`config.mk`:
```
export PLATFORM = asap7
export DESIGN_NAME = hbm_rd_req
export DESIGN_NICKNAME = d
export VERILOG_FILES = /design/src/rtl/hbm_rd_req.sv
export SDC_FILE = /design/constraint.sdc
export NUM_CORES = 1
export LEC_CHECK = 0
export ABC_CLOCK_PERIOD_IN_PS = 1610
export BUFFER_PORTS_ARGS = -buffer_cell BUFx4_ASAP7_75t_R
export CAP_MARGIN = 20
export CORE_UTILIZATION = 50
export CORNER = TC
export CTS_BUF_LIST = BUFx4_ASAP7_75t_R BUFx8_ASAP7_75t_R
export CTS_CLUSTER_DIAMETER = 8
export DETAILED_ROUTE_END_ITERATION = 12
export PLACE_DENSITY_LB_ADDON = 0.25
export SLEW_MARGIN = 20
export SYNTH_ARGS = -nofsm -noshare
export SYNTH_HDL_FRONTEND = slang
export SYNTH_SLANG_ARGS = --single-unit
```
`constraint.sdc`:
```
# times in ps, capacitances in fF
create_clock -name clk -period 1610 [get_ports clk]
set_input_delay 161 -clock clk [delete_from_list [all_inputs] [get_ports clk]]
set_output_delay 161 -clock clk [all_outputs]
set_load 0.5 [all_outputs]
```
`src/rtl/hbm_rd_req.sv`:
```
// Issues AXI3 read bursts for the B region then the A region; first ARVALID one cycle after start.
// ARVALID holds its payload until ARREADY; issue stalls while MAX_OUTSTANDING bursts await RLAST.
module hbm_rd_req #(
    parameter int                  ADDR_WIDTH      = 33,
    parameter int                  ID_WIDTH        = 6,
    parameter logic [ID_WIDTH-1:0] TAG_A           = ID_WIDTH'(1),
    parameter logic [ID_WIDTH-1:0] TAG_B           = ID_WIDTH'(2),
    parameter int                  MAX_BURST       = 16,
    parameter int                  MAX_OUTSTANDING = 8
) (
    input  logic                  clk,
    input  logic                  rst,
    input  logic                  start,
    input  logic [ADDR_WIDTH-1:0] a_base_addr,
    input  logic [ADDR_WIDTH-1:0] b_base_addr,
    input  logic [31:0]           data_length,
    input  logic [31:0]           b_length,
    output logic                  m_axi_ARVALID,
    input  logic                  m_axi_ARREADY,
    output logic [ADDR_WIDTH-1:0] m_axi_ARADDR,
    output logic [ID_WIDTH-1:0]   m_axi_ARID,
    output logic [3:0]            m_axi_ARLEN,
    output logic [2:0]            m_axi_ARSIZE,
    output logic [1:0]            m_axi_ARBURST,
    input  logic                  m_axi_RVALID,
    input  logic                  m_axi_RREADY,
    input  logic                  m_axi_RLAST,
    output logic                  busy,
    output logic                  done,
    output logic [31:0]           req_counter,
    output logic [3:0]            outstanding
);
    typedef enum logic [2:0] {IDLE, REQ_B, REQ_A, DRAIN, DONE} state_t;

    state_t                state;
    logic [ADDR_WIDTH-1:0] cur_addr;
    logic [ADDR_WIDTH-1:0] a_addr;
    logic [26:0]           cur_rem;
    logic [26:0]           a_rem;
    logic [26:0]           a_beats;
    logic [26:0]           b_beats;
    logic                  hs;
    logic                  rl;
    logic                  can_issue;
    logic [3:0]            out_next;
    logic [4:0]            cur_burst;
    logic [26:0]           rem_after;
    logic [ADDR_WIDTH-1:0] addr_after;
    logic                  len_unused;

    // Bytes below one 32 B beat are dropped.
    assign a_beats    = data_length[31:5];
    assign b_beats    = b_length[31:5];
    assign len_unused = ^{data_length[4:0], b_length[4:0]};

    assign m_axi_ARSIZE  = 3'b101;
    assign m_axi_ARBURST = 2'b01;

    function automatic logic [3:0] arlen_for(input logic [26:0] rem);
        logic [4:0] beats;
        beats = (rem > 27'(MAX_BURST)) ? 5'(MAX_BURST) : rem[4:0];
        return 4'(beats - 5'd1);
    endfunction

    always_comb begin
        hs         = m_axi_ARVALID & m_axi_ARREADY;
        // A stray RLAST with nothing in flight is ignored.
        rl         = m_axi_RVALID & m_axi_RREADY & m_axi_RLAST & (outstanding != 4'd0);
        out_next   = outstanding + {3'd0, hs} - {3'd0, rl};
        can_issue  = out_next < 4'(MAX_OUTSTANDING);
        cur_burst  = {1'b0, m_axi_ARLEN} + 5'd1;
        rem_after  = hs ? cur_rem - 27'(cur_burst) : cur_rem;
        addr_after = hs ? cur_addr + ADDR_WIDTH'({cur_burst, 5'b0}) : cur_addr;
    end

    always_ff @(posedge clk or posedge rst) begin
        if (rst) begin
            state         <= IDLE;
            m_axi_ARVALID <= 1'b0;
            m_axi_ARADDR  <= '0;
            m_axi_ARID    <= '0;
            m_axi_ARLEN   <= '0;
            busy          <= 1'b0;
            done          <= 1'b0;
            req_counter   <= '0;
            outstanding   <= '0;
            cur_addr      <= '0;
            cur_rem       <= '0;
            a_addr        <= '0;
            a_rem         <= '0;
        end else begin
            outstanding <= out_next;
            if (hs) begin
                req_counter <= req_counter + 32'd1;
            end
            case (state)
                IDLE: begin
                    if (start) begin
                        a_addr      <= a_base_addr;
                        a_rem       <= a_beats;
                        done        <= 1'b0;
                        busy        <= 1'b1;
                        req_counter <= '0;
                        if (b_beats != 27'd0) begin
                            state         <= REQ_B;
                            cur_addr      <= b_base_addr;
                            cur_rem       <= b_beats;
                            m_axi_ARVALID <= can_issue;
                            m_axi_ARADDR  <= b_base_addr;
                            m_axi_ARID    <= TAG_B;
                            m_axi_ARLEN   <= arlen_for(b_beats);
                        end else if (a_beats != 27'd0) begin
                            state         <= REQ_A;
                            cur_addr      <= a_base_addr;
                            cur_rem       <= a_beats;
                            m_axi_ARVALID <= can_issue;
                            m_axi_ARADDR  <= a_base_addr;
                            m_axi_ARID    <= TAG_A;
                            m_axi_ARLEN   <= arlen_for(a_beats);
                        end else begin
                            state <= DONE;
                        end
                    end
                end
                REQ_B, REQ_A: begin
                    // A presented burst is frozen until accepted.
                    if (!m_axi_ARVALID || m_axi_ARREADY) begin
                        if (rem_after != 27'd0) begin
                            cur_addr      <= addr_after;
                            cur_rem       <= rem_after;
                            m_axi_ARVALID <= can_issue;
                            m_axi_ARADDR  <= addr_after;
                            m_axi_ARLEN   <= arlen_for(rem_after);
                        end else if (state == REQ_B && a_rem != 27'd0) begin
                            state         <= REQ_A;
                            cur_addr      <= a_addr;
                            cur_rem       <= a_rem;
                            m_axi_ARVALID <= can_issue;
                            m_axi_ARADDR  <= a_addr;
                            m_axi_ARID    <= TAG_A;
                            m_axi_ARLEN   <= arlen_for(a_rem);
                        end else begin
                            state         <= DRAIN;
                            cur_rem       <= '0;
                            m_axi_ARVALID <= 1'b0;
                        end
                    end
                end
                DRAIN: begin
                    if (outstanding == 4'd0) begin
                        state <= DONE;
                    end
                end
                DONE: begin
                    done  <= 1'b1;
                    busy  <= 1'b0;
                    state <= IDLE;
                end
                default: state <= IDLE;
            endcase
        end
    end
endmodule

```
Word level (Yosys, flattened, before mapping) --
Cells that the tools add are included. Widths: inputs -> output; s select.
Word-level totals: logic and storage cells 119, output and inout port bits 87, latch bits 0, memory bits (read-only) 0, memories 0, input bits 137, register bits 172, RAM bits 0
Cells by class: $add $sub $neg 10, order comparisons 5, shifts and indexed selects 0, div/mod/pow operators 0, $mul 0, bitwise logic cells 4, reductions and logical operators 20, mux-type cells 56, equal/unequal tests 12
Operators with widths (number):
- $mux 33 | 7
- $mux 27 | 7
- $gt 27x5->1 const B | 4
- $reduce_bool 27->1 | 4
- $mux 32 | 3
- $pmux 33 s2 | 1
- $pmux 27 s2 | 1
- $mux 4 | 10
- $mux 6 | 6
- $add 33x10->33 | 1
- $add 32x1->32 const B | 1
- $sub 27x5->27 | 1
- $mux 3 | 6
- $sub 4x1->4 const B | 4
- $pmux 6 s2 | 1
- $reduce_and 6->1 | 2
- $ne 2x2->1 const B | 5
- $mux 1 | 9
- $pmux 3 s3 | 1
- $pmux 4 s2 | 1
- $reduce_and 4->1 | 2
- $eq 3x2->1 const B | 2
- $ne 3x3->1 const B | 2
- $pmux 1 s2 | 3
- 18 further kinds | 23

Logic depth before layout (Yosys ltp) --
Gate-level depths: netlist of run 1.
depth after elaboration 9, gate-level depth with buffers 19, mapped depth without buffers 19

Worst setup path before layout of run 1 --
No wires, ideal clock.
path type reg-to-reg, from register m_axi_ARLEN[0], to register cur_addr[32], buffers on the path 1, setup time 27.8 ps, clock period less this slack 697.5 ps, path slack 912.5 ps, data required time 1582.2 ps, data arrival time 669.7 ps, cell stages (with the launch flop) 20, path through DFFASRHQNx1 -> BUFx2 -> XOR2x2 -> FAx1 -> FAx1 -> INVx1 -> FAx1 -> INVx1 -> FAx1 -> INVx1 -> OR5x1 -> OR5x1 -> OR5x1 -> OR3x1 -> OR2x2 -> OR4x1 -> XNOR2x2 -> NAND2x1 -> OA211x2 -> OAI22x1
Between the ends: cells in the longest elaborated chain, start to end 7, elaborated cells between the ends (all ways) 12, classes of those cells add/sub: 3; eq/ne: 2; mux: 5; reduce/logical: 2
RTL lines:
- start, declared | RTL line 22 | output logic [3:0] m_axi_ARLEN,
- start signal, assigned | RTL line 111 | m_axi_ARLEN <= arlen_for(b_beats);
- start signal, assigned | RTL line 119 | m_axi_ARLEN <= arlen_for(a_beats);
- start signal, assigned | RTL line 133 | m_axi_ARLEN <= arlen_for(rem_after);
- $add 4x1->5 (*) | RTL line 71 | cur_burst = {1'b0, m_axi_ARLEN} + 5'd1;
- $sub 27x5->27 | RTL line 72 | rem_after = hs ? cur_rem - 27'(cur_burst) : cur_rem;
- $mux 27 | RTL line 72
- $reduce_bool 27->1 | RTL line 128 | if (rem_after != 27'd0) begin
- $mux 33 | RTL line 128
- $mux 33 | RTL line 127 | if (!m_axi_ARVALID || m_axi_ARREADY) begin
- $pmux 33 s2 | RTL line 96 | case (state)
- end signal, assigned | RTL line 106 | cur_addr <= b_base_addr;
- end signal, assigned | RTL line 129 | cur_addr <= addr_after;
- end signal, assigned | RTL line 136 | cur_addr <= a_addr;
- end, declared | RTL line 36 | logic [ADDR_WIDTH-1:0] cur_addr;
Every way passes the cells marked *; elsewhere a longest branch is shown, timed or not. The select of a mux whose other input is x is not followed. A chain may end at the register's enable or synchronous reset.

Worst setup path after layout of run 1 --
from register m_axi_ARLEN[0], to register cur_addr[27]
The elaborated chain is that of the path after synthesis.

==> results of run 1 <==
[metrics by stage]
stage	instances	setup slack (ps)	util, %
floorplan	1442	913	-
global placement	1704	707	59.0
detailed placement	1704	701	59.0
CTS	1735	696	60.6
global route	1738	653	60.9
finish	1738	678	60.9
[logic make-up (layout without fill, tap and decap cells)]
logic type               Yosys count  count (layout)  share of synthesized area [%]
AND/OR/NAND/NOR                  432             432                           23.6
AO/OA/AOI/OAI                    368             368                           24.9
buffers and inverters            237             399                           7.63
flip-flops                       168             168                           37.9
XOR/XNOR                          53              53                           5.06
adder cells (fa/ha/maj)            7               7                          0.849
other                              2             177                         0.0520
[cells in the final DEF (no fill, tap or decap), types with 6 or more instances in the layout]
master,Yosys,routed
BUFx4,0,205
TIEHIx1,1,171
DFFASRHQNx1,168,168
INVx1,152,151
NAND2x1,115,115
OA21x2,90,90
OA211x2,81,81
OR3x1,74,74
AO21x1,68,68
AND3x1,59,59
OAI21x1,59,59
OR2x2,47,47
XNOR2x2,45,45
AND2x2,39,39
OR4x1,22,22
AND4x1,20,20
NOR2x1,20,20
BUFx8,0,17
AND5x1,16,16
OAI22x1,15,15
AOI211x1,15,15
OR5x1,14,14
AOI21x1,12,12
AO221x1,7,7
XOR2x2,7,7
FAx1,7,7
BUFx3,0,7
AO22x1,6,6
TIELOx1,1,6
[layer usage]
layer | wire length (um) | global-route usage (%) | share of wire (%)
M2 | 1480 | 29.0 | 36
M3 | 1940 | 22.8 | 47
M4 | 531 | 3.52 | 13
M5 | 133 | 3.02 | 3.3
M6 | 0 | 0 | 0
M7 | 0 | 0 | 0
[worst paths after layout]
kind	end	slack, ps	startpoint
max in group asynchronous	a_rem[8]$_DFFE_PP0P_	1323	rst
worst max register to register	cur_addr[27]$_DFFE_PP0P_	678	m_axi_ARLEN[0]$_DFFE_PP0P_
worst min register to register	cur_addr[6]$_DFFE_PP0P_	57	cur_addr[6]$_DFFE_PP0P_
worst min-delay path	cur_addr[6]$_DFFE_PP0P_	57	cur_addr[6]$_DFFE_PP0P_
worst max-delay path	cur_addr[27]$_DFFE_PP0P_	678	m_axi_ARLEN[0]$_DFFE_PP0P_
min in group asynchronous	a_addr[29]$_DFFE_PP0P_	103	rst
[flip-flops by register name (all words and copies together), names as in the netlist, 2 cells and up]
register / count
a_addr: 33
a_rem: 27
cur_addr: 33
cur_rem: 27
m_axi_ARID: 2
m_axi_ARLEN: 4
outstanding: 4
req_counter: 32
state: 3
[area by class of cell]
type	instances	area (um2)	area share [%]
clock buffer	18	3.08	1.53
clock inverter	13	2.39	1.19
inverter	152	6.69	3.32
multi-input combinational	860	91.6	45.5
sequential	168	63.7	31.6
tap	134	3.91	1.94
tie	177	7.74	3.84
timing repair buffer	216	22.5	11.1
[power by group through the flow]
| stage | Sequential (W) | Combinational [W] | Clock (W) |
|---|---|---|---|
| after floorplan | 0.000153 | 0.000168 | 0 |
| after global placement | 0.000160 | 0.000204 | 0 |
| after detailed placement | 0.000160 | 0.000206 | 0 |
| after CTS | 0.000158 | 0.000207 | 0.0000942 |
| after global routing | 0.000159 | 0.000219 | 0.0000978 |
| final | 0.000158 | 0.000209 | 0.0000938 |
==> key figures, run 1 <==
Setup path
  • Worst path depth: 15
  • Crit-path max cell delay: roughly 110 ps
  • Worst Path Required: around 1700 ps
  • Reg2Reg Depth: 15
  • Crit path DAT: roughly 990 ps
  • Crit-path max FO: 35
  • Cell family with most CP delay: simple AND/OR/NAND/NOR gates
  • Cell Chain, Critical Path: XOR2x2 -> FAx1 -> FAx1 -> INVx1 -> AOI221x1 -> OR4x1 -> AND2x2 -> XNOR2x2 -> AND5x1 -> AND4x1 -> BUFx3 -> INVx1 -> OA211x2 -> OR3x1 -> OAI21x1
  • CP Class: reg -> reg
  • Critical Path Start Type: register
  • WP buf/inv: 3
  • Critical path endpoint category: register
  • Slowest CP cell: INVx1

Power and ir drop
  • Switching power: between 0.00015 and 0.0002 W
  • Cell Pwr Density: around 2300 nW/um2
  • Power after layout: between 0.0004 and 0.0005 W
  • Seq pwr share: 34.2%
  • Leak: 168 nW
  • Sw Share: slightly below 40%
  • Combinational share of power: between 40% and 50%
  • Power share of the clock group: roughly a fifth
  • Int Power: between 0.0002 and 0.0003 W
  • Worst vdd ir: about 0.0011 V

Placed design
  • GPL Wtd Cong: 0.582
  • Port bufs: 204
  • HPWL Detailed: 2930 um
  • DP Area: a little under 200 um2

Clocking
  • Hold-fix buffers, CTS: 0
  • Sink Count: 168
  • Max H-tree Level: 4
  • CTS Buf Count: 17
  • CTS clk-pin slew, worst paths: 19 ps
  • CTS resizes: 0
  • Clk Latency, worst-skew pair: roughly 83 ps
  • CTS root buf: BUFx4
  • Post-CTS Setup Repair Bufs: 0
  • Clock Path Buffers: 2
  • CTS tree: done

Route
  • Drt wl/cell: ~2.4 um
  • DRC viols: 0
  • Total iterations of the first detailed-routing run: 4
  • Initial DRC count: roughly 300
  • Routed wire length: a little over 4000 um
  • DRT antenna net count: 0
  • DR vias/cell: roughly 7.7
  • Vias: 13,413

Synthesis
  • Synth Instances: between 1,000 and 1,500
  • Cell type with the largest total area after synthesis: DFFASRHQNx1
  • Distinct cells, synth: 37
  • Synth Register Bits: roughly 170
  • Synth top cells by count: 168 x DFFASRHQNx1, 152 x INVx1, 115 x NAND2x1
  • Synth Flop Type: DFFASRHQNx1
  • Synth warn: 1
  • Mean Syn Cell Area: ~0.13 um2
  • Sequential area share after synthesis: 37.9%
  • Post-Syn Area: between 150 and 200 um2
  • Ys async rst share: between 90% and 100%
  • Cell with the most instances after synthesis: DFFASRHQNx1
  • Share of the synthesized area in the top cell type: approximately 38%
  • Ranking of synthesized cells by area: DFFASRHQNx1 38%, NAND2x1 6.0%, OA211x2 5.6%, OA21x2 5.5%, XNOR2x2 4.3%

Die
  • Die H: 20.3 um
  • # rows: between 60 and 70
  • Die ar.: between 400 and 500 um2
  • CORE AREA: ~330 um2
  • Starting Density: 50.8%
  • Die X: roughly 20 um
  • Ports: between 200 and 250

Layout
  • Area Growth Syn to Fin: 19.8%
  • Fillcell total: ~1,800
  • Final nets: about 1,700
  • Layout cell share with drive strength beyond 1: roughly a third
  • ANT cells: 0
  • Design Area, Final: between 200 and 250 um2

STA
  • Endpoints failing hold: 0
  • RSZ-0062 raised after global routing: no
  • Worst Clk Skew: 7.04 ps
  • Final Max Slew Viols: 0
  • Peak Freq: approximately 1100 MHz
  • Tmin final: roughly 930 ps
  • TNS Setup: 0 ps
  • Worst slew pin tran: around 250 ps
  • Crit share post-route: 57.9%
  • Final hold slack: between 50 and 60 ps
  • Count of final setup violators: 0
  • Slew margin rel.: between 20 and 25%

GRT
  • First-pass GRT wire length: between 6000 and 7000 um
  • Largest net degree at the start of global routing: ~120
  • Vias in the first global route: ~12,000
  • Grt ovf: 0
  • GRT Util Overall: around an eighth

Run status
  • Status: finished, final reports clean

Hold path
  • Worst Hold Class: reg -> reg
  • Worst hold path depth: 1

Run
  • Number of max-cap violations: 0
Note: power is estimated with default switching activity, not from simulation.
==> run 2: changes to the inputs <==
Settings changed: ABC_CLOCK_PERIOD_IN_PS 1610 to 890.
Clock period 1610 ps to 890 ps, I/O delays scaled along.
==> key figures, run 2 (same netlist as run 1, synthesis figures left out) <==
Placed design
  • DP Area: a little under 200 um2
  • GPL Wtd Cong: 0.600
  • Port bufs: a little over 200
  • HPWL Detailed: around 3000 um

Layout
  • ANT cells: 0
  • Top Registers: a_addr (33), cur_addr (33), req_counter (32)
  • Util after Layout: approximately 61%
  • Layout cell share with drive strength beyond 1: between 30% and 40%
  • Final nets: ~1,700
  • Commonest cells after routing, fill and taps aside: 206 x BUFx4, 171 x TIEHIx1, 168 x DFFASRHQNx1, 151 x INVx1, 115 x NAND2x1
  • Design Area, Final: 201 um2
  • Most common cell after layout, fill and taps aside: BUFx4
  • Area Growth Syn to Fin: 19.6%

Setup path
  • R2R Setup Slk: just over 80 ps
  • Critical path endpoint category: register
  • CP Class: reg -> reg
  • Reg2Reg Depth: 15
  • Crit-path max FO: 24
  • Worst Path Required: 949 ps
  • Critical Path Start Type: register
  • Crit path DAT: ~870 ps

Power and ir drop
  • Worst vdd ir: 0.00179 V
  • Power after layout: around 0.00083 W
  • Leak: 168 nW
  • Cell Pwr Density: around 4100 nW/um2

Die
  • Die H: a little over 20 um
  • CORE AREA: around 330 um2
  • Starting Density: 50.8%
  • Die X: about 20 um
  • Ports: between 200 and 250
  • # rows: 67
  • Die ar.: around 410 um2

Route
  • DRC viols: 0
  • Total iterations of the first detailed-routing run: 4
  • Vias: between 10,000 and 15,000
  • M3 Wirelength: between 1500 and 2000 um
  • Routed wire length: just over 4000 um
  • M4 wire len: 558 um
  • Initial DRC count: about 350
  • Drt wl/cell: approximately 2.3 um
  • DRT antenna net count: 0
  • DR vias/cell: between 7 and 8
  • M2 wire length: 1470 um

Clocking
  • Hold-fix buffers, CTS: 0
  • CTS tree: done
  • Clock Path Buffers: 2
  • CTS root buf: BUFx4
  • Sink Count: ~170
  • CTS clk-pin slew, worst paths: 23 ps
  • Post-CTS Setup Repair Bufs: 0
  • Max H-tree Level: 4
  • CTS Buf Count: 17
  • CTS resizes: 0
  • Clk Latency, worst-skew pair: a little over 80 ps

GRT
  • GRT Util Overall: roughly an eighth
  • Grt ovf: 0
  • Largest net degree at the start of global routing: 94
  • First-pass GRT wire length: 6250 um
  • Vias in the first global route: 11,998

STA
  • Worst slew pin tran: approximately 230 ps
  • Peak Freq: 1240 MHz
  • Final Max Slew Viols: 0
  • Endpoints failing hold: 0
  • Count of final setup violators: 0
  • TNS Setup: 0 ps
  • Crit share post-route: about nine tenths
  • Slew margin rel.: between 20% and 30%
  • Tmin final: 807 ps
  • RSZ-0062 raised after global routing: no
  • Worst Clk Skew: slightly below 6 ps

Run status
  • Status: finished, final reports clean

Hold path
  • Worst hold path depth: 2
  • Worst Hold Class: in -> reg

Run
  • Number of max-cap violations: 0
-- run 2: cell count changes in the layout (fill, tap and decap cells not counted), sizes merged --
| cell | previous run | this run |
|---|---|---|
| BUF | 234 | 238 |
| CKINVDC | 5 | 4 |
| INV | 160 | 161 |
-- run 2: metal layers --
metal  track usage (%)  share of wire (%)
M2                29.0                 36
M3                22.7                 47
M4                3.71                 14
M5                2.76                3.1
M6                   0                  0
M7                   0                  0
-- run 2: cell type report --
| class | instances | area (um2) |
|---|---|---|
| Tap cell | 134 | 3.91 |
| Timing Repair Buffer | 220 | 22.4 |
| Fill cell | 1816 | 130 |
| Multi-Input combinational cell | 860 | 91.6 |
| Sequential cell | 168 | 63.7 |
| Clock inverter | 13 | 2.20 |
| Clock buffer | 18 | 3.00 |
| Tie cell | 177 | 7.74 |
| Inverter | 152 | 6.69 |
-- run 2: worst max-delay path, cell delays in order (launching register included) --
cell	delay, ps
DFFASRHQNx1	88
XOR2x2	50
FAx1	52
FAx1	54
INVx1	41
AOI221x1	25
OR4x1	86
AND2x2	52
XNOR2x2	32
AND5x1	40
AND4x1	39
BUFx3	36
NAND2x1	64
OA211x2	63
OR3x1	33
OAI21x1	9
-- run 2: worst paths after layout --
path                                            to                        from
min reg2reg                cur_addr[6]$_DFFE_PP0P_     cur_addr[6]$_DFFE_PP0P_
max                        cur_rem[24]$_DFFE_PP0P_  m_axi_ARLEN[0]$_DFFE_PP0P_
max in group asynchronous  cur_rem[17]$_DFFE_PP0P_                         rst
max reg2reg                cur_rem[24]$_DFFE_PP0P_  m_axi_ARLEN[0]$_DFFE_PP0P_
min                         a_addr[13]$_DFFE_PP0P_             a_base_addr[13]
min in group asynchronous   a_addr[29]$_DFFE_PP0P_                         rst
-- run 2: through the flow --
stage	instances	setup WS [ps]	hold slack, ps
2_1_floorplan	1442	193	54.9
3_3_place_gp	1711	109	56.8
3_5_place_dp	1711	103	57.9
4_1_cts	1742	99.2	32.0
5_1_grt	1742	62.0	28.8
6_report	1742	83.1	33.8
-- run 2: where the power goes --
part	internal, W	switching [W]	total (W)	leakage, nW
logic	0.000204	0.000174	0.000379	132
clock network	0.0000739	0.0000939	0.000168	5.81
registers	0.000233	0.0000521	0.000285	30.2
total	0.000511	0.000320	0.000832	168
==> run 3: changes to the inputs <==
Settings changed: CAP_MARGIN 20 to default, CORE_UTILIZATION 50 to 55.
==> key figures, run 3 (same netlist as run 1, synthesis figures left out) <==
Run status
  • Status: finished, final reports clean

Placed design
  • HPWL Detailed: 2930 um
  • Place WS: a little under 80 ps
  • Port bufs: 204
  • GPL Wtd Cong: roughly 0.62

Die
  • Ports: 224
  • Die X: 19.5 um
  • # rows: 64
  • Die H: 19.5 um
  • Starting Density: between 50% and 60%
  • Die ar.: 380 um2
  • CORE AREA: between 300 and 400 um2

Setup path
  • Crit-path max cell delay: 88 ps
  • Cell Chain, Critical Path: XOR2x2 -> FAx1 -> FAx1 -> INVx1 -> AOI221x1 -> OR4x1 -> AND2x2 -> XNOR2x2 -> AND5x1 -> AND4x1 -> BUFx3 -> AO31x2 -> AOI21x1 -> BUFx3 -> OAI21x1
  • R2R Path Start: m_axi_ARLEN[0]$_DFFE_PP0P_
  • Reg2Reg Depth: 15
  • Worst R2R End: cur_addr[13]$_DFFE_PP0P_
  • Crit path DAT: 882 ps
  • R2R Setup Slk: between 60 and 70 ps
  • Crit-path max FO: 22
  • CP Class: reg -> reg
  • Slowest CP cell: OR4x1
  • Critical path endpoint category: register
  • Worst Path Required: 951 ps
  • Critical Path Start Type: register

STA
  • RSZ-0062 raised after global routing: no
  • Tmin final: 821 ps
  • Peak Freq: 1220 MHz
  • Slew margin rel.: a little under a quarter
  • Endpoints failing hold: 0
  • Crit share post-route: between 90% and 100%
  • TNS Setup: 0 ps
  • PnR worst setup slack: ~69 ps
  • Worst Clk Skew: around 6.5 ps
  • Final Max Slew Viols: 0
  • Count of final setup violators: 0
  • Worst slew pin tran: roughly 240 ps

Clocking
  • Clock Path Buffers: 2
  • Post-CTS Setup Repair Bufs: 0
  • CTS clk-pin slew, worst paths: 21 ps
  • Sink Count: 168
  • CTS Buf Count: 17
  • CTS tree: done
  • CTS resizes: 0
  • Clk Latency, worst-skew pair: 83 ps
  • CTS root buf: BUFx4
  • Max H-tree Level: 4
  • Hold-fix buffers, CTS: 0

GRT
  • First-pass GRT wire length: about 6200 um
  • Vias in the first global route: roughly 12,000
  • Grt ovf: 0
  • Largest net degree at the start of global routing: 150
  • GRT Util Overall: about an eighth

Route
  • DR vias/cell: just under 8
  • Total iterations of the first detailed-routing run: 6
  • Vias: around 13,000
  • M2 wire length: around 1400 um
  • DRC viols: 0
  • Drt wl/cell: between 2 and 2.5 um
  • M4 wire len: ~500 um
  • Initial DRC count: around 400
  • DRT antenna net count: 0
  • M3 Wirelength: around 2000 um
  • Routed wire length: roughly 4000 um

Layout
  • Commonest cells after routing, fill and taps aside: 206 x BUFx4, 171 x TIEHIx1, 168 x DFFASRHQNx1, 151 x INVx1, 115 x NAND2x1
  • ANT cells: 0
  • Final nets: 1,741
  • Fillcell total: around 1,600
  • Most common cell after layout, fill and taps aside: BUFx4
  • Top Registers: a_addr (33), cur_addr (33), req_counter (32)
  • Layout cell share with drive strength beyond 1: 35.5%
  • Area Growth Syn to Fin: 20.0%

Hold path
  • Worst Hold Class: in -> async

Power and ir drop
  • Cell Pwr Density: 4130 nW/um2
  • Leak: between 150 and 200 nW
  • Worst vdd ir: 0.00165 V

Run
  • Number of max-cap violations: 0
==> run 3: cell count changes in the layout (fill, tap and decap cells not counted), moves of 2 or more <==
cell,previous run,this run
INVx5,1,4
INVx4,5,1
INVx3,0,2
BUFx6f,3,1
BUFx24,0,2
==> run 3: area by class of cell <==
| class | count | area, um2 | area share (%) |
|---|---|---|---|
| clock buffers | 18 | 3.00 | 1.49 |
| clock inverters | 14 | 2.27 | 1.13 |
| inverters | 152 | 6.69 | 3.32 |
| multi-input cells | 860 | 91.6 | 45.4 |
| flip-flops and latches | 168 | 63.7 | 31.6 |
| well taps | 128 | 3.73 | 1.85 |
| tie cells | 177 | 7.74 | 3.84 |
| repair buffers | 221 | 23.1 | 11.4 |
==> run 3: how the worst max path moves through the flow <==
stage	start	endpoint	slack (ps)	cells past startpoint
finish	m_axi_ARLEN[0]$_DFFE_PP0P_	cur_addr[13]$_DFFE_PP0P_	69	15
detailed placement	m_axi_ARLEN[0]$_DFFE_PP0P_	cur_addr[14]$_DFFE_PP0P_	78	15
CTS	m_axi_ARLEN[0]$_DFFE_PP0P_	cur_addr[14]$_DFFE_PP0P_	76	15
global route	m_axi_ARLEN[0]$_DFFE_PP0P_	cur_addr[10]$_DFFE_PP0P_	43	15
floorplan	m_axi_ARLEN[0]$_DFFE_PP0P_	cur_addr[32]$_DFFE_PP0P_	193	19
global placement	m_axi_ARLEN[0]$_DFFE_PP0P_	cur_addr[9]$_DFFE_PP0P_	89	15
==> run 3: critical path: cells and delay by family (launching register included) <==
family | cells | cell delay, ps
AO/OA/AOI/OAI | 4 | 132
flip-flops | 1 | 87
XOR/XNOR | 2 | 82
AND/OR/NAND/NOR | 4 | 232
buffers and inverters | 3 | 143
adder cells (fa/ha/maj) | 2 | 107
==> run 3: metrics by stage <==
step | std cells | utilization, % | hold slack, ps | total power [W] | cell area [um2]
2_1_floorplan | 1442 | - | 54.9 | 0.000581 | 176
3_3_place_gp | 1704 | 64.9 | 56.9 | 0.000658 | 196
3_5_place_dp | 1704 | 64.9 | 57.4 | 0.000664 | 196
4_1_cts | 1736 | 66.7 | 15.2 | 0.000830 | 201
5_1_grt | 1738 | 67.0 | 10.6 | 0.000859 | 202
6_report | 1738 | 67.0 | 15.5 | 0.000833 | 202
==> run 3: report_power, final <==
group	internal, W	switching, W	total, W
Sequential	0.000233	0.0000521	0.000285
Clock	0.0000742	0.0000958	0.000170
Combinational	0.000205	0.000173	0.000378
Total	0.000511	0.000321	0.000833
==> run 3: per-layer routing <==
layer / vias up / share of wire, % / track usage (%)
M2: 7304 / 34 / 29.7
M6: 2 / 0 / 0
M7: - / 0.025 / 0
M5: 2 / 3.5 / 3.56
M3: 1089 / 50 / 25.5
M1: 4874 / - / -
M4: 131 / 13 / 3.28
